Note: the PDK is modified. The flow below ran on ASAP7 with modified .lib files, in which the cells' delays, pin capacitances and power were randomly rescaled. The results are therefore not those of the original ASAP7. The other PDK files (.lef, .gds, wire RC) are unchanged.

===== src/rtl/serial_sub.sv =====
// serial_sub: bit-serial a - b, LSB first, one full-subtractor cell.
// start/done handshake; result and flags are registered on completion
// and hold until the next completion or reset.
module serial_sub #(
  parameter int WIDTH = 4
) (
  input  logic             clk,
  input  logic             rst,
  input  logic             start,
  input  logic [WIDTH-1:0] a,
  input  logic [WIDTH-1:0] b,
  output logic             busy,
  output logic             done,
  output logic [WIDTH-1:0] result,
  output logic             borrow,
  output logic             overflow,
  output logic             zero
);

  localparam int CW = $clog2(WIDTH);

  typedef enum logic [1:0] {IDLE, RUN, DONE} state_t;

  state_t           state, state_nx;
  logic [CW-1:0]    cnt;
  logic [WIDTH-1:0] sa, sb;     // operand shift registers, bit i sits at [0]
  logic [WIDTH-2:0] rsr;        // difference bits gathered so far
  logic             br;         // running borrow
  logic             d, br_nx, last;
  logic [WIDTH-1:0] full;       // complete difference on the final bit edge

  // Single full-subtractor cell plus the assembled result view
  always_comb begin
    d     = sa[0] ^ sb[0] ^ br;
    br_nx = (~sa[0] & sb[0]) | (~(sa[0] ^ sb[0]) & br);
    last  = (state == RUN) && (cnt == CW'(WIDTH-1));
    full  = {d, rsr};
  end

  // State register
  always_ff @(posedge clk or posedge rst) begin
    if (rst) state <= IDLE;
    else     state <= state_nx;
  end

  // Next-state logic; DONE always falls back to IDLE after one cycle
  always_comb begin
    state_nx = state;
    case (state)
      IDLE:    if (start) state_nx = RUN;
      RUN:     if (last)  state_nx = DONE;
      DONE:    state_nx = IDLE;
      default: state_nx = IDLE;
    endcase
  end

  // Datapath: operand capture, bit-serial shifting, completion registers
  always_ff @(posedge clk or posedge rst) begin
    if (rst) begin
      sa       <= '0;
      sb       <= '0;
      rsr      <= '0;
      br       <= 1'b0;
      cnt      <= '0;
      busy     <= 1'b0;
      done     <= 1'b0;
      result   <= '0;
      borrow   <= 1'b0;
      overflow <= 1'b0;
      zero     <= 1'b0;
    end else begin
      done <= 1'b0;
      case (state)
        IDLE: if (start) begin
          sa   <= a;
          sb   <= b;
          br   <= 1'b0;
          cnt  <= '0;
          busy <= 1'b1;
        end
        RUN: begin
          sa  <= sa >> 1;
          sb  <= sb >> 1;
          br  <= br_nx;
          rsr <= full[WIDTH-1:1];
          cnt <= cnt + CW'(1);
          if (last) begin
            // sa[0]/sb[0] hold the operand MSBs on the final bit
            busy     <= 1'b0;
            done     <= 1'b1;
            result   <= full;
            borrow   <= br_nx;
            overflow <= (sa[0] ^ sb[0]) & (d ^ sa[0]);
            zero     <= ~|full;
          end
        end
        default: ;
      endcase
    end
  end

endmodule


===== config.mk =====
export PLATFORM = asap7
export DESIGN_NAME = serial_sub
export DESIGN_NICKNAME = d
export VERILOG_FILES = /design/src/rtl/serial_sub.sv
export SDC_FILE = /design/constraint.sdc
export NUM_CORES = 1
export LEC_CHECK = 0
export ABC_CLOCK_PERIOD_IN_PS = 380
export BUFFER_PORTS_ARGS = -buffer_cell BUFx2_ASAP7_75t_R
export CAP_MARGIN = 20
export CORE_MARGIN = 2
export CORE_UTILIZATION = 55
export CORNER = TC
export DETAILED_ROUTE_END_ITERATION = 10
export PLACE_DENSITY = 0.79
export SYNTH_ARGS = -nofsm -noshare
export SYNTH_HDL_FRONTEND = slang
export SYNTH_SLANG_ARGS = --single-unit
export TC_NLDM_LIB_FILES = /design/modified/asap7sc7p5t_AO_RVT_TT_nldm_211120.lib /design/modified/asap7sc7p5t_INVBUF_RVT_TT_nldm_220122.lib /design/modified/asap7sc7p5t_OA_RVT_TT_nldm_211120.lib /design/modified/asap7sc7p5t_SIMPLE_RVT_TT_nldm_211120.lib /design/modified/asap7sc7p5t_SEQ_RVT_TT_nldm_220123.lib

===== constraint.sdc =====
# times in ps, capacitances in fF
create_clock -name clk -period 380 [get_ports clk]
set_clock_uncertainty 20 [all_clocks]
set_input_delay 76 -clock clk [delete_from_list [all_inputs] [get_ports clk]]
set_output_delay 76 -clock clk [all_outputs]
set_load 2 [all_outputs]

===== asap7_excerpts/config.mk =====
# Some lines of asap7/config.mk
# The design's config.mk overrides what is set with ?=.
export DONT_USE_CELLS          = *x1p*_ASAP7* *xp*_ASAP7*
export DONT_USE_CELLS          += SDF* ICG*
export IO_PLACER_H             ?= M4
export IO_PLACER_V             ?= M5
export PLACE_DENSITY ?= 0.60
export MIN_ROUTING_LAYER       ?= M2
export MIN_CLK_ROUTING_LAYER   ?= M4
export MAX_ROUTING_LAYER       ?= M7

===== asap7_excerpts/tech.lef =====
# Some lines of asap7/lef/asap7_tech_1x_201209.lef
LAYER M1
  TYPE ROUTING ;
  DIRECTION VERTICAL ;
  PITCH 0.036 ;
  WIDTH 0.018 ;
END M1
LAYER M2
  TYPE ROUTING ;
  DIRECTION HORIZONTAL ;
  WIDTH 0.018 ;
  PITCH 0.045 0.036 ;
END M2
LAYER M3
  TYPE ROUTING ;
  DIRECTION VERTICAL ;
  PITCH 0.036 ;
  WIDTH 0.018 ;
END M3
LAYER M4
  TYPE ROUTING ;
  DIRECTION HORIZONTAL ;
  PITCH 0.048 ;
  WIDTH 0.024 ;
END M4
LAYER M5
  TYPE ROUTING ;
  DIRECTION VERTICAL ;
  PITCH 0.048 ;
  WIDTH 0.024 ;
END M5
LAYER M6
  TYPE ROUTING ;
  DIRECTION HORIZONTAL ;
  PITCH 0.064 ;
  WIDTH 0.032 ;
END M6
LAYER M7
  TYPE ROUTING ;
  DIRECTION VERTICAL ;
  PITCH 0.064 ;
  WIDTH 0.032 ;
  TYPE ROUTING ;
  DIRECTION VERTICAL ;
END M7
# Some lines of asap7/lef/asap7sc7p5t_28_R_1x_220121a.lef
SITE asap7sc7p5t
  CLASS CORE ;
  SIZE 0.054 BY 0.270 ;
END asap7sc7p5t

===== asap7_excerpts/setRC.tcl =====
# Some lines of asap7/setRC.tcl
# kohm/um and fF/um, for estimates until the routed wires are extracted.
set_layer_rc -layer M2 -resistance 4.62311E-02 -capacitance 1.84542E-01
set_layer_rc -layer M3 -resistance 3.63251E-02 -capacitance 1.53955E-01
set_layer_rc -layer M4 -resistance 2.03083E-02 -capacitance 1.89434E-01
set_layer_rc -layer M5 -resistance 1.93005E-02 -capacitance 1.71593E-01
set_layer_rc -layer M6 -resistance 1.18619E-02 -capacitance 1.76146E-01
set_layer_rc -layer M7 -resistance 1.25311E-02 -capacitance 1.47030E-01
set_wire_rc -signal -resistance 3.23151E-02 -capacitance 1.73323E-01
set_wire_rc -clock -resistance 5.13971E-02 -capacitance 1.44549E-01

===== asap7_excerpts/modified/cells.lib =====
/* modified .lib: these are not the original PDK's values */
/* Excerpt of the modified library that the flow read. Cells: for some kinds of gate, the type with
   the most total area after synthesis of the first run. It also covers part of the worst setup path
   after synthesis of the first run. Some of that path's arcs have their delay table, with only the
   index points near the path's slews and loads. Where several tables fit an arc's edges, the
   slowest sets its delay; tables that set no delay on this path are left out. Further tables are
   examples, with their first few index points only. All files have the units and conditions of the
   first. Other cells, attributes and tables are omitted. */
/* /design/modified/asap7sc7p5t_AO_RVT_TT_nldm_211120.lib (modified) */
library (asap7sc7p5t_AO_RVT_TT_nldm_211120) {
  delay_model : table_lookup;
  capacitive_load_unit (1,ff);
  leakage_power_unit : "1pW";
  time_unit : "1ps";
  voltage_unit : "1V";
  input_threshold_pct_fall : 50;
  input_threshold_pct_rise : 50;
  nom_voltage : 0.7;
  output_threshold_pct_fall : 50;
  output_threshold_pct_rise : 50;
  slew_lower_threshold_pct_fall : 10;
  slew_lower_threshold_pct_rise : 10;
  slew_upper_threshold_pct_fall : 90;
  slew_upper_threshold_pct_rise : 90;
  lu_table_template (delay_template_7x7_x1) {
    variable_1 : input_net_transition;
    variable_2 : total_output_net_capacitance;
  }
  cell (AO21x1_ASAP7_75t_R) {
    area : 0.08748;
    leakage_power () {
      value : 128.613;
    }
    pin (Y) {
      direction : output;
      function : "(A1 * A2) + (B)";
    }
    pin (A1) {
      direction : input;
      capacitance : 0.639429;
    }
    pin (A2) {
      direction : input;
      capacitance : 0.655523;
    }
    pin (B) {
      direction : input;
      capacitance : 0.656348;
    }
  }
  cell (AO21x2_ASAP7_75t_R) {
    area : 0.10206;
    pin (Y) {
      direction : output;
      function : "(A1 * A2) + (B)";
      timing () {
        related_pin : "B";
        timing_sense : positive_unate;
        timing_type : combinational;
        when : "(!A1 * A2)";
        cell_rise (delay_template_7x7_x1) {
          index_1 ("5, 10, 20");
          index_2 ("1.44, 2.88");
          values ( \
            "19.6973, 23.8284", \
            "21.9837, 26.1347", \
            "26.0728, 30.1905" \
          );
        }
      }
    }
    pin (A1) {
      direction : input;
      capacitance : 0.63979;
    }
    pin (A2) {
      direction : input;
      capacitance : 0.65757;
    }
    pin (B) {
      direction : input;
      capacitance : 0.658313;
    }
  }
}
/* /design/modified/asap7sc7p5t_INVBUF_RVT_TT_nldm_220122.lib (modified) */
library (asap7sc7p5t_INVBUF_RVT_TT_nldm_211120) {
  lu_table_template (delay_template_7x7_x1) {
    variable_1 : input_net_transition;
    variable_2 : total_output_net_capacitance;
  }
  cell (BUFx2_ASAP7_75t_R) {
    area : 0.0729;
    leakage_power () {
      value : 223.739;
    }
    pin (Y) {
      direction : output;
      function : "A";
      timing () {
        related_pin : "A";
        timing_sense : positive_unate;
        timing_type : combinational;
        cell_rise (delay_template_7x7_x1) {
          index_1 ("5, 10");
          index_2 ("1.44, 2.88, 5.76");
          values ( \
            "14.5682, 17.4205, 22.5603", \
            "16.0975, 18.8898, 24.1238" \
          );
        }
      }
    }
    pin (A) {
      direction : input;
      capacitance : 0.587707;
    }
  }
  cell (INVx1_ASAP7_75t_R) {
    area : 0.04374;
    leakage_power () {
      value : 86.97;
    }
    pin (Y) {
      direction : output;
      function : "!A";
      timing () {
        related_pin : "A";
        timing_sense : negative_unate;
        timing_type : combinational;
        cell_rise (delay_template_7x7_x1) {
          index_1 ("20, 40, 80");
          index_2 ("0.72, 1.44, 2.88");
          values ( \
            "14.7234, 19.3911, 26.879", \
            "19.9262, 26.2872, 35.8598", \
            "26.7764, 35.7166, 49.2007" \
          );
        }
      }
    }
    pin (A) {
      direction : input;
      capacitance : 0.725316;
    }
  }
}
/* /design/modified/asap7sc7p5t_OA_RVT_TT_nldm_211120.lib (modified) */
library (asap7sc7p5t_OA_RVT_TT_nldm_211120) {
  lu_table_template (delay_template_7x7_x1) {
    variable_1 : input_net_transition;
    variable_2 : total_output_net_capacitance;
  }
  power_lut_template (power_template_7x7_x1) {
    variable_1 : input_transition_time;
    variable_2 : total_output_net_capacitance;
  }
  cell (OA21x2_ASAP7_75t_R) {
    area : 0.10206;
    leakage_power () {
      value : 241.838;
    }
    pin (Y) {
      direction : output;
      function : "(A1 * B) + (A2 * B)";
      timing () {
        related_pin : "A1";
        timing_sense : positive_unate;
        timing_type : combinational;
        cell_rise (delay_template_7x7_x1) {
          index_1 ("5, 10, 20");
          index_2 ("1.44, 2.88, 5.76");
          values ( \
            "22.297, 26.1955, 32.9619", \
            "23.9047, 27.8005, 34.5585", \
            "27.404, 31.2406, 38.0105" \
          );
        }
      }
      internal_power () {
        related_pin : "B";
        when : "(!A1 * A2)";
        rise_power (power_template_7x7_x1) {
          index_1 ("5, 10, 20");
          index_2 ("1.44, 2.88, 5.76");
          values ( \
            "0.128724, 0.134944, 0.141256", \
            "0.12598, 0.132013, 0.138485", \
            "0.122879, 0.125671, 0.132701" \
          );
        }
      }
    }
    pin (A1) {
      direction : input;
      capacitance : 0.576871;
    }
    pin (A2) {
      direction : input;
      capacitance : 0.608287;
    }
    pin (B) {
      direction : input;
      capacitance : 0.59556;
    }
  }
}
/* /design/modified/asap7sc7p5t_SIMPLE_RVT_TT_nldm_211120.lib (modified) */
library (asap7sc7p5t_SIMPLE_RVT_TT_nldm_211120) {
  lu_table_template (delay_template_7x7_x1) {
    variable_1 : input_net_transition;
    variable_2 : total_output_net_capacitance;
  }
  power_lut_template (power_template_7x7_x1) {
    variable_1 : input_transition_time;
    variable_2 : total_output_net_capacitance;
  }
  cell (AND3x1_ASAP7_75t_R) {
    area : 0.08748;
    leakage_power () {
      value : 195.474;
    }
    pin (Y) {
      direction : output;
      function : "(A * B * C)";
      internal_power () {
        related_pin : "C";
        rise_power (power_template_7x7_x1) {
          index_1 ("5, 10");
          index_2 ("0.72, 1.44, 2.88");
          values ( \
            "0.0499979, 0.0521789, 0.054523", \
            "0.0483538, 0.0504348, 0.052793" \
          );
        }
      }
    }
    pin (A) {
      direction : input;
      capacitance : 0.654628;
    }
    pin (B) {
      direction : input;
      capacitance : 0.613847;
    }
    pin (C) {
      direction : input;
      capacitance : 0.613042;
    }
  }
  cell (AND5x1_ASAP7_75t_R) {
    area : 0.11664;
    pin (Y) {
      direction : output;
      function : "(A * B * C * D * E)";
      timing () {
        related_pin : "B";
        timing_sense : positive_unate;
        timing_type : combinational;
        cell_rise (delay_template_7x7_x1) {
          index_1 ("20, 40");
          index_2 ("5.76, 11.52, 23.04");
          values ( \
            "72.0627, 100.067, 154.432", \
            "77.3418, 105.362, 159.721" \
          );
        }
      }
    }
    pin (A) {
      direction : input;
      capacitance : 0.572154;
    }
    pin (B) {
      direction : input;
      capacitance : 0.519105;
    }
    pin (C) {
      direction : input;
      capacitance : 0.518075;
    }
    pin (D) {
      direction : input;
      capacitance : 0.519672;
    }
    pin (E) {
      direction : input;
      capacitance : 0.560577;
    }
  }
  cell (FAx1_ASAP7_75t_R) {
    area : 0.20412;
    leakage_power () {
      value : 237.652;
    }
    pin (CON) {
      direction : output;
      function : "(!A * !B) + (!A * !CI) + (!B * !CI)";
    }
    pin (SN) {
      direction : output;
      function : "(A * B * !CI) + (A * !B * CI) + (!A * B * CI) + (!A * !B * !CI)";
      timing () {
        related_pin : "CI";
        timing_sense : non_unate;
        timing_type : combinational;
        cell_fall (delay_template_7x7_x1) {
          index_1 ("10, 20, 40");
          index_2 ("1.44, 2.88");
          values ( \
            "43.527, 66.3629", \
            "45.9462, 69.0892", \
            "51.2028, 74.3163" \
          );
        }
      }
    }
    pin (A) {
      direction : input;
      capacitance : 2.41159;
    }
    pin (B) {
      direction : input;
      capacitance : 2.63566;
    }
    pin (CI) {
      direction : input;
      capacitance : 1.97269;
    }
  }
  cell (NAND2x1_ASAP7_75t_R) {
    area : 0.08748;
    leakage_power () {
      value : 123.168;
    }
    pin (Y) {
      direction : output;
      function : "(!A) + (!B)";
      timing () {
        related_pin : "A";
        timing_sense : negative_unate;
        timing_type : combinational;
        cell_rise (delay_template_7x7_x1) {
          index_1 ("5, 10, 20");
          index_2 ("0.72, 1.44, 2.88");
          values ( \
            "10.4809, 13.4747, 19.314", \
            "12.2134, 15.3055, 21.1254", \
            "15.9082, 18.942, 24.834" \
          );
        }
      }
    }
    pin (A) {
      direction : input;
      capacitance : 1.02979;
    }
    pin (B) {
      direction : input;
      capacitance : 1.02994;
    }
  }
  cell (NOR2x1_ASAP7_75t_R) {
    area : 0.08748;
    leakage_power () {
      value : 81.2422;
    }
    pin (Y) {
      direction : output;
      function : "(!A * !B)";
      timing () {
        related_pin : "A";
        timing_sense : negative_unate;
        timing_type : combinational;
        cell_rise (delay_template_7x7_x1) {
          index_1 ("5, 10, 20");
          index_2 ("0.72, 1.44");
          values ( \
            "11.965, 15.582", \
            "13.9035, 17.549", \
            "16.9811, 21.0377" \
          );
        }
      }
    }
    pin (A) {
      direction : input;
      capacitance : 1.0314;
    }
    pin (B) {
      direction : input;
      capacitance : 1.0477;
    }
  }
  cell (OR3x1_ASAP7_75t_R) {
    area : 0.08748;
    leakage_power () {
      value : 186.706;
    }
    pin (Y) {
      direction : output;
      function : "(A) + (B) + (C)";
      timing () {
        related_pin : "A";
        timing_sense : positive_unate;
        timing_type : combinational;
        cell_rise (delay_template_7x7_x1) {
          index_1 ("5, 10");
          index_2 ("0.72, 1.44");
          values ( \
            "12.2403, 15.0558", \
            "13.782, 16.5921" \
          );
        }
      }
    }
    pin (A) {
      direction : input;
      capacitance : 0.65066;
    }
    pin (B) {
      direction : input;
      capacitance : 0.608368;
    }
    pin (C) {
      direction : input;
      capacitance : 0.608683;
    }
  }
  cell (TIEHIx1_ASAP7_75t_R) {
    area : 0.04374;
    leakage_power () {
      value : 0.824223;
    }
    pin (H) {
      direction : output;
      function : "1";
    }
  }
}
/* /design/modified/asap7sc7p5t_SEQ_RVT_TT_nldm_220123.lib (modified) */
library (asap7sc7p5t_SEQ_RVT_TT_nldm_220123) {
  lu_table_template (delay_template_7x7) {
    variable_1 : input_net_transition;
    variable_2 : total_output_net_capacitance;
  }
  power_lut_template (passive_power_template_7x1) {
    variable_1 : input_transition_time;
  }
  cell (DFFASRHQNx1_ASAP7_75t_R) {
    area : 0.37908;
    leakage_power () {
      value : 363.579;
    }
    pin (QN) {
      direction : output;
      function : "IQN";
      timing () {
        related_pin : "CLK";
        timing_sense : non_unate;
        timing_type : rising_edge;
        cell_fall (delay_template_7x7) {
          index_1 ("5, 10");
          index_2 ("1.44, 2.88");
          values ( \
            "58.133, 67.2161", \
            "59.8579, 68.9454" \
          );
        }
      }
    }
    pin (CLK) {
      direction : input;
      capacitance : 0.587882;
      internal_power () {
        when : "(!D * !RESETN * !SETN * !QN)";
        rise_power (passive_power_template_7x1) {
          index_1 ("5, 10, 20");
          values ( \
            "0.232302, 0.229774, 0.225528" \
          );
        }
      }
    }
    pin (D) {
      direction : input;
      capacitance : 0.713332;
    }
    pin (RESETN) {
      direction : input;
      capacitance : 0.939533;
    }
    pin (SETN) {
      direction : input;
      capacitance : 1.3709;
    }
    ff (IQN,IQNN) {
      clear : "!SETN";
      clocked_on : "CLK";
      next_state : "!D";
      preset : "!RESETN";
    }
  }
}

(results with the modified .lib)
**Word level (Yosys, flattened, before mapping)**

Cells that the tools add are included.

- Flip-flop bits (word level): 25
- Bits in latches: 0
- Memory bits (writable): 0
- ROM bits: 0
- Bits of input ports: 11
- Output and inout bits: 9
- Logic and storage cells: 51
- Memories: 0

- Add/sub/neg operators: 1
- Multiply operators: 0
- Div/mod/pow operators: 0
- $lt $le $gt $ge: 0
- Equality and inequality tests: 4
- Shift operators: 0
- Muxes and demuxes: 16
- Bitwise operators: 9
- Reductions and logical operators: 9

Operators with widths:

| kind | number |
|---|---|
| case mux 4 bit (2 select lines) | 2 |
| 2-to-1 mux 4 bit | 2 |
| case mux 2 bit (2 select lines) | 2 |
| 2-to-1 mux 2 bit | 3 |
| AND reduction 2 bit | 3 |
| 2-to-1 mux 1 bit | 5 |
| inequality test 2 bit, second input constant | 2 |
| case mux 1 bit (2 select lines) | 2 |
| OR reduction 4 bit | 1 |
| bitwise AND 1 bit | 3 |
| AND reduction 3 bit | 1 |
| bitwise XOR 1 bit | 3 |
| adder 2 x 1 -> 2 bit, second input constant | 1 |
| == test 2 x 1 -> 1 bit, second input constant | 1 |
| == test 2 bit, second input constant | 1 |
| logical NOT 2 bit | 1 |
| NOT 1 bit | 2 |
| nonzero test 2 bit | 1 |
| logical AND 1 bit | 1 |
| logical NOT 1 bit | 1 |
| OR 1 bit | 1 |

**Logic depth before layout (Yosys ltp)**

Gate-level depths: netlist of the first run.

- Word-level depth: 5
- Depth in mapped cells: 6
- Gate-level depth less buffers: 5

**Worst setup path after synthesis of the first run**

Ideal clock, no wire load.

- Path kind: reg2reg
- Start: register br
- End: register zero
- Library setup time: 20.8 ps
- Arrival: 244.5 ps
- Path slack: 94.6 ps
- Cell stages (with the launch flop): 6
- Clock period less this slack: 285.4 ps
- Cells stage by stage: DFFASRHQNx1 INVx1 FAx1 INVx1 AND5x1 AO21x2

- Cells in the longest elaborated chain, start to end: 3

RTL lines:

| what | line | RTL |
|---|---|---|
| start, declared | 28 | `logic br;` |
| start signal, assigned | 84 | `br <= br_nx;` |
| bitwise XOR 1 bit | 34 | `d = sa[0] ^ sb[0] ^ br;` |
| net d | 29 | `logic d, br_nx, last;` |
| OR reduction 4 bit | 94 | `zero <= ~\|full;` |
| logical NOT 1 bit | 94 |  |
| end signal, assigned | 94 |  |
| end, declared | 17 | `output logic zero` |

The timed path passes the listed nets, and every way through them passes these cells.
A chain may end at the register's enable or synchronous reset.

**Worst setup path in the final report of the first run**

Ends and elaborated chain as after synthesis.

**The excerpt's cells in the synthesized netlist of the first run**

Instances and area:

| cell type | number | area (µm²) |
|---|---|---|
| DFFASRHQNx1 | 25 | 9.477 |
| OA21x2 | 14 | 1.429 |
| AND3x1 | 13 | 1.137 |
| INVx1 | 25 | 1.094 |
| AO21x1 | 9 | 0.787 |
| NAND2x1 | 6 | 0.525 |
| NOR2x1 | 6 | 0.525 |
| BUFx2 | 4 | 0.292 |
| OR3x1 | 3 | 0.262 |
| FAx1 | 1 | 0.204 |
| AND5x1 | 1 | 0.117 |
| AO21x2 | 1 | 0.102 |
| TIEHIx1 | 1 | 0.044 |
| other types (7) | 10 | 1.225 |
| all cells | 119 | 17.219 |

**Cell delays on the worst setup path before layout of the first run**

Ideal clock, no wire load.

- Path kind: reg2reg
- Launch clock arrival: 0.0 ps

Arcs:

| cell type | arc | transitions | slew at the input (ps) | load capacitance (fF) | arc delay (ps) |
|---|---|---|---|---|---|
| DFFASRHQNx1 | CLK to QN | rise to fall | 0.0 | 2.53 | 63.3 |
| INVx1 | A to Y | fall to rise | 35.6 | 2.62 | 32.3 |
| FAx1 | CI to SN | rise to fall | 39.3 | 1.95 | 59.2 |
| INVx1 | A to Y | fall to rise | 42.6 | 0.52 | 18.6 |
| AND5x1 | B to Y | rise to rise | 20.6 | 0.65 | 47.4 |
| AO21x2 | B to Y | rise to rise | 19.6 | 0.71 | 23.8 |

- Arrival: 244.5 ps
- Required time: 339.2 ps
- Path slack: 94.6 ps

(results with the modified .lib)
==> results of run 1 <==
==> synth_stat cells, types with 2 or more instances <==
master / number
AO22x1: 3
NAND2x1: 6
AND3x1: 13
OR3x1: 3
BUFx2: 4
NOR2x1: 6
AOI21x1: 2
AO21x1: 9
INVx1: 25
DFFASRHQNx1: 25
OA21x2: 14
==> layout make-up <==
| type | count | area [um^2] |
|---|---|---|
| clock inverter | 1 | 0.0729 |
| tap | 40 | 1.17 |
| multi-input combinational | 63 | 6.24 |
| inverter | 26 | 1.17 |
| fill | 153 | 8.66 |
| timing repair buffer | 22 | 1.65 |
| tie | 25 | 1.09 |
| sequential | 25 | 9.48 |
| clock buffer | 3 | 0.219 |
==> worst max-delay path by stage <==
| stage | start | to | slack [ps] | cells past startpoint |
|---|---|---|---|---|
| after global placement | br | zero | 86 | 5 |
| after detailed placement | br | zero | 74 | 5 |
| after floorplan | br | zero | 95 | 5 |
| final | br | zero | 63 | 5 |
| after global routing | br | zero | 55 | 5 |
| after CTS | br | zero | 65 | 5 |
==> report_power, final <==
group	internal [W]	leakage [nW]	total, W	switching [W]
Sequential	0.000106	5.35	0.000131	0.0000252
Combinational	0.0000590	12.9	0.000157	0.0000978
Clock	0.00000811	0.466	0.0000361	0.0000280
Total	0.000173	18.7	0.000324	0.000151
==> through the flow <==
stage / setup slack, ps / utilization [%]
2_1_floorplan: 94.6 / -
3_3_place_gp: 85.6 / 69.9
3_5_place_dp: 74.3 / 69.9
4_1_cts: 64.9 / 70.9
5_1_grt: 55.2 / 70.9
6_report: 63.0 / 70.9
==> layer usage <==
layer,vias up,GRT usage [%],routed length (um)
M3,67,8.35,145
M5,0,1.92,17
M6,0,0,0
M2,597,8.96,102
M7,-,0,0
M1,444,-,-
M4,19,1.31,27
==> flip-flops by register name, indices dropped and copies added, names as in the netlist <==
signal	cells
result	4
br	1
overflow	1
done	1
borrow	1
zero	1
cnt	2
sb	4
busy	1
state	2
rsr	3
sa	4
==> worst max-delay path, delay by kind of cell (launching register included) <==
family,cells,cell delay (ps)
AOI/OAI and AO/OA,1,24
DFF,1,79
and+or+nand+nor,1,49
adders and majority gates,1,70
buffers and inverters,2,58
==> kinds of logic after synthesis <==
kind of cell / count (synthesis) / synth area share (%)
buf+inv: 30 / 8.47
compound gates: 31 / 18.6
flops: 25 / 55.0
fa+ha+maj: 1 / 1.19
other cells: 1 / 0.254
simple gates: 31 / 16.4
==> results.json, run 1 <==
{
  "placed_area_um2": 20.8,
  "drc": 0,
  "holdWs_ps": 24.7,
  "rr_worst_depth": 5,
  "worst_setup_path_start_kind": "flip-flop",
  "maxSlewViolCount": 0,
  "drive_gt1_share_pct": 26.7,
  "grt_pass1_wl_um": 490,
  "drt-initial-drc-count": 30,
  "max_stage_delay_ps": 79,
  "die_y_um": 9.60,
  "slew-limit-headroom_pct": 73.5,
  "fmax_mhz": 3150,
  "port-buffer-count": 19,
  "synthTopCellsByArea": "DFFASRHQNx1 55%, OA21x2 8.3%, AND3x1 6.6%, INVx1 6.4%, AO21x1 4.6%",
  "avgRoutedWirePerCell_um": 1.42,
  "final_nets": 178,
  "hold_viol": 0,
  "crit_chain": "INVx1, FAx1, INVx1, AND5x1, AO21x2",
  "dp.cells": 201,
  "grt_max_degree": 26,
  "h-tree-depth": 1,
  "stdcell_area_um2": 21.1,
  "holdCritPathClass": "input port to flip-flop",
  "rsz0062_at_grt": "false",
  "min_path_cells": 2,
  "ios": 20,
  "synth_top_area_share_pct": 55.0,
  "dp.final_hpwl_um": 228,
  "syn_to_final_growth_pct": 22.4,
  "crit_path_max_fanout": 3,
  "ys_seq_area_share_pct": 55.0,
  "syn_area_um2": 17.2,
  "r2r-end": "zero",
  "vias_per_cell": 5.50,
  "cts_root_buffer": "BUFx2",
  "end_kind": "flip-flop",
  "power_leakage_nw": 18.7,
  "finalCriticalPeriod_ps": 317,
  "crit_type": "flip-flop to flip-flop",
  "synth-async-reset-ratio_pct": 100,
  "final_cell_mix": "25 x INVx1, 25 x DFFASRHQNx1, 25 x TIEHIx1, 22 x BUFx2, 14 x OA21x2",
  "postCtsResizedCells": 0,
  "rr_startpoint": "br",
  "drtAntennaViolNets": 0,
  "first_pass_iters": 2,
  "tightestPinTransition_ps": 85.0,
  "num_rows": 20,
  "ir_drop_mv": 7.04,
  "core_area_um2": 29.7,
  "finalWeightedCongestion": 0.476,
  "cts_setup_buffers": 0,
  "period_share_pct": 83.4,
  "grt.overflow.total": 0,
  "max_cap_viol_count": 0,
  "netlist_instances": 119,
  "vias": 1127,
  "start_util_pct": 57.9,
  "instances_no_fill": 205,
  "crit_slowest_cell": "DFFASRHQNx1",
  "avgSynthCellArea_um2": 0.145,
  "min_to": "sa[3]",
  "yosysWarningCount": 1,
  "critPathArrivalTime_ps": 327,
  "yosys.area.top_type": "DFFASRHQNx1",
  "clock_latency_ps": 46,
  "wirelength_um": 292,
  "hold_buffers": 0,
  "n_antenna_cell": 0,
  "cts_max_path_buffers": 2,
  "cp_data_required_time_ps": 390,
  "yosysUniqueCellTypes": 20,
  "ys_seq_elements": 25,
  "die_x_um": 9.60,
  "power.density_nw_per_um2": 15400,
  "grt_usage_pct": 4.20,
  "crit_top_cell": "INVx1",
  "r2r_slack_ps": 63,
  "cts_num_sinks": 25,
  "numCtsBuffers": 3,
  "grt_pass1_vias": 1062,
  "path_clk_slew_ps": 43,
  "setup_viol_count_final": 0,
  "synth_ff_type": "DFFASRHQNx1",
  "status": "finished clean",
  "power_w": 0.000324,
  "cts_tree": "done",
  "die_area_um2": 92.1,
  "hp-start": "a[3]",
  "finalSetupTns_ps": 0
}
Power figures use the tool's default switching activity.
==> inputs of run 2 (changes only) <==
--- a/config.mk
+++ b/config.mk
@@ -5,14 +5,15 @@
 export SDC_FILE = /design/constraint.sdc
 export NUM_CORES = 1
 export LEC_CHECK = 0
-export ABC_CLOCK_PERIOD_IN_PS = 380
+export ABC_AREA = 1
+export ABC_CLOCK_PERIOD_IN_PS = 260
 export BUFFER_PORTS_ARGS = -buffer_cell BUFx2_ASAP7_75t_R
 export CAP_MARGIN = 20
 export CORE_MARGIN = 2
-export CORE_UTILIZATION = 55
+export CORE_UTILIZATION = 52
 export CORNER = TC
 export DETAILED_ROUTE_END_ITERATION = 10
-export PLACE_DENSITY = 0.79
+export PLACE_DENSITY = 0.77
 export SYNTH_ARGS = -nofsm -noshare
 export SYNTH_HDL_FRONTEND = slang
 export SYNTH_SLANG_ARGS = --single-unit
==> constraint.sdc (replaced) <==
# times in ps, capacitances in fF
create_clock -name clk -period 260 [get_ports clk]
set_clock_uncertainty 20 [all_clocks]
set_input_delay 52 -clock clk [delete_from_list [all_inputs] [get_ports clk]]
set_output_delay 52 -clock clk [all_outputs]
set_load 2 [all_outputs]
(results with the modified .lib)
==> results.json, run 2 <==
{
  "syn_to_final_growth_pct": 22.8,
  "slew-limit-headroom_pct": 75.9,
  "period_share_pct": 100,
  "ir_drop_mv": 6.87,
  "postCtsResizedCells": 0,
  "hold_viol": 0,
  "fmax_mhz": 3840,
  "synth_ff_type": "DFFASRHQNx1",
  "final_util_pct": 67.9,
  "multi_input_area_um2": 8.33,
  "wirelength_um": 334,
  "ios": 20,
  "rr_startpoint": "sb[0]",
  "num-fill-cells": 199,
  "finalCriticalPeriod_ps": 261,
  "ys_seq_area_share_pct": 46.5,
  "holdCritPathClass": "input port to async pin",
  "drive_gt1_share_pct": 32.8,
  "maxSlewViolCount": 0,
  "cts_max_path_buffers": 2,
  "setup_slack_ps": -0.591,
  "max_stage_delay_ps": 74,
  "first_pass_iters": 2,
  "drtAntennaViolNets": 0,
  "status": "finished with violations",
  "path_delay_family": "flip-flops",
  "dp.final_hpwl_um": 259,
  "h-tree-depth": 1,
  "synthTopCellsByArea": "DFFASRHQNx1 46%, OAI21x1 9.1%, INVx1 5.8%, NAND2x2 5.0%, NOR3x1 4.7%",
  "grt_max_degree": 26,
  "rr_worst_depth": 5,
  "clock_latency_ps": 48,
  "core_area_um2": 36.9,
  "cp-startpoint": "sb[0]",
  "r2r-end": "result[3]",
  "yosysWarningCount": 1,
  "yosys.area.top_type": "DFFASRHQNx1",
  "vias": 1245,
  "n_antenna_cell": 0,
  "syn_area_um2": 20.4,
  "grt.overflow.total": 0,
  "tightestPinTransition_ps": 77.3,
  "crit_slowest_cell": "DFFASRHQNx1",
  "setup_viol_count_final": 1,
  "power_leakage_nw": 24.1,
  "finalWeightedCongestion": 0.490,
  "synth_most_common_cell": "INVx1",
  "path_clk_slew_ps": 48,
  "netlist_instances": 133,
  "cts_num_sinks": 25,
  "avgRoutedWirePerCell_um": 1.43,
  "start_util_pct": 55.3,
  "crit_path_max_fanout": 2,
  "worst_setup_path_start_kind": "flip-flop",
  "die_x_um": 10.3,
  "port-buffer-count": 19,
  "drt-initial-drc-count": 31,
  "num_rows": 22,
  "die_area_um2": 105,
  "reg_top3": "result x4, sa x4, sb x4",
  "die_y_um": 10.3,
  "critPathArrivalTime_ps": 269,
  "avgSynthCellArea_um2": 0.153,
  "grt_pass1_vias": 1178,
  "numCtsBuffers": 3,
  "synth_top_area_share_pct": 46.5,
  "end_kind": "flip-flop",
  "r2r_slack_ps": -0.6,
  "cp_data_required_time_ps": 269,
  "power.density_nw_per_um2": 24000,
  "cts_tree": "done",
  "vias_per_cell": 5.34,
  "violations": "negative setup slack",
  "rsz0062_at_grt": "true",
  "cts_root_buffer": "BUFx2",
  "holdWs_ps": 3.67,
  "final_nets": 202,
  "final_cell_mix": "25 x INVx1, 25 x DFFASRHQNx1, 25 x TIEHIx1, 24 x BUFx2, 16 x OAI21x1",
  "ys_seq_elements": 25,
  "synth_common_cells": "27 x INVx1, 25 x DFFASRHQNx1, 16 x OAI21x1",
  "cp.buffers_inverters": 2,
  "max_cap_viol_count": 0,
  "crit_chain": "INVx2, FAx1, INVx1, OR3x1, OAI21x1",
  "grt_usage_pct": 3.95,
  "crit_type": "flip-flop to flip-flop",
  "yosysUniqueCellTypes": 26,
  "drc": 0,
  "grt_pass1_wl_um": 561,
  "synth-async-reset-ratio_pct": 100,
  "final-seq-area_um2": 9.48
}
[run 2: changes by cell type after synthesis, sizes merged, moves of 3 or more]
| cell | before | now |
|---|---|---|
| OR2 | 1 | 7 |
| AO21 | 10 | 4 |
| INV | 26 | 30 |
| OR3 | 3 | 6 |
| AOI21 | 2 | 6 |
| OA21 | 14 | 2 |
| NOR3 | 0 | 6 |
| NOR2 | 6 | 3 |
| OAI22 | 1 | 4 |
| AO22 | 3 | 0 |
| NAND2 | 6 | 12 |
| AND3 | 13 | 0 |
| OAI21 | 1 | 16 |
[run 2: how the worst max path moves through the flow]
stage / end / slack, ps / depth (start not counted)
after floorplan: result[3] / 3 / 5
after global placement: result[3] / 4 / 5
after detailed placement: sb[0] / 3 / 5
after CTS: result[3] / 0.5 / 5
after global routing: result[3] / -10 / 5
final: result[3] / -0.6 / 5
[run 2: kinds of logic after synthesis]
| family | after synthesis | share of synthesized area [%] |
|---|---|---|
| buffers and inverters | 36 | 12.5 |
| and+or+nand+nor | 36 | 20.1 |
| AOI/OAI and AO/OA | 32 | 18.2 |
| DFF | 25 | 46.5 |
| xor gates and xnor gates | 2 | 1.57 |
| adders and majority gates | 1 | 1.00 |
| other | 1 | 0.214 |
[run 2: area by class of cell]
class,count,share of cell area [%]
Tap cell,44,5.12
Multi-Input combinational cell,71,33.2
Clock inverter,1,0.349
Timing Repair Buffer,34,11.8
Clock buffer,3,0.873
Tie cell,25,4.37
Sequential cell,25,37.8
Inverter,30,6.40
[run 2: what timing repair did]
item / CTS / global route
endpoints found under the setup margin: 0 / 8
hold buffers: 2 / 0
hold endpoints to repair: 2 / 0
setup buffers: 0 / 6
[run 2: where the power goes]
group,internal (W),switching (W),leakage (nW)
combinational,0.000124,0.000228,18.5
clock,0.0000121,0.0000436,0.510
sequential,0.000152,0.0000414,5.17
[run 2: metal layers]
metal | GRT usage [%] | share of wire, % | routed length [um] | up-vias
M7 | 0 | 0 | 0 | -
M6 | 0 | 0 | 0 | 0
M5 | 1.41 | 3.3 | 11 | 0
M4 | 1.49 | 8.4 | 28 | 15
M3 | 8.09 | 51 | 172 | 66
M2 | 8.19 | 36 | 120 | 668
M1 | - | - | - | 496
[run 2: tightest hold or removal path: stages]
cell and delay, ps:
BUFx2 13, INVx1 8, BUFx3 38
[run 2: stage by stage]
| stage | total power, W | setup slack [ps] | setup TNS [ps] | instance area (um^2) | instances |
|---|---|---|---|---|---|
| global route | 0.000627 | -9.82 | -17.5 | 25.0 | 233 |
| detailed placement | 0.000526 | 3.27 | 0 | 24.0 | 221 |
| floorplan | 0.000490 | 3.32 | 0 | 21.5 | 157 |
| finish | 0.000601 | -0.591 | -0.591 | 25.0 | 233 |
| CTS | 0.000582 | 0.486 | 0 | 24.4 | 227 |
| global placement | 0.000520 | 3.67 | 0 | 24.0 | 221 |
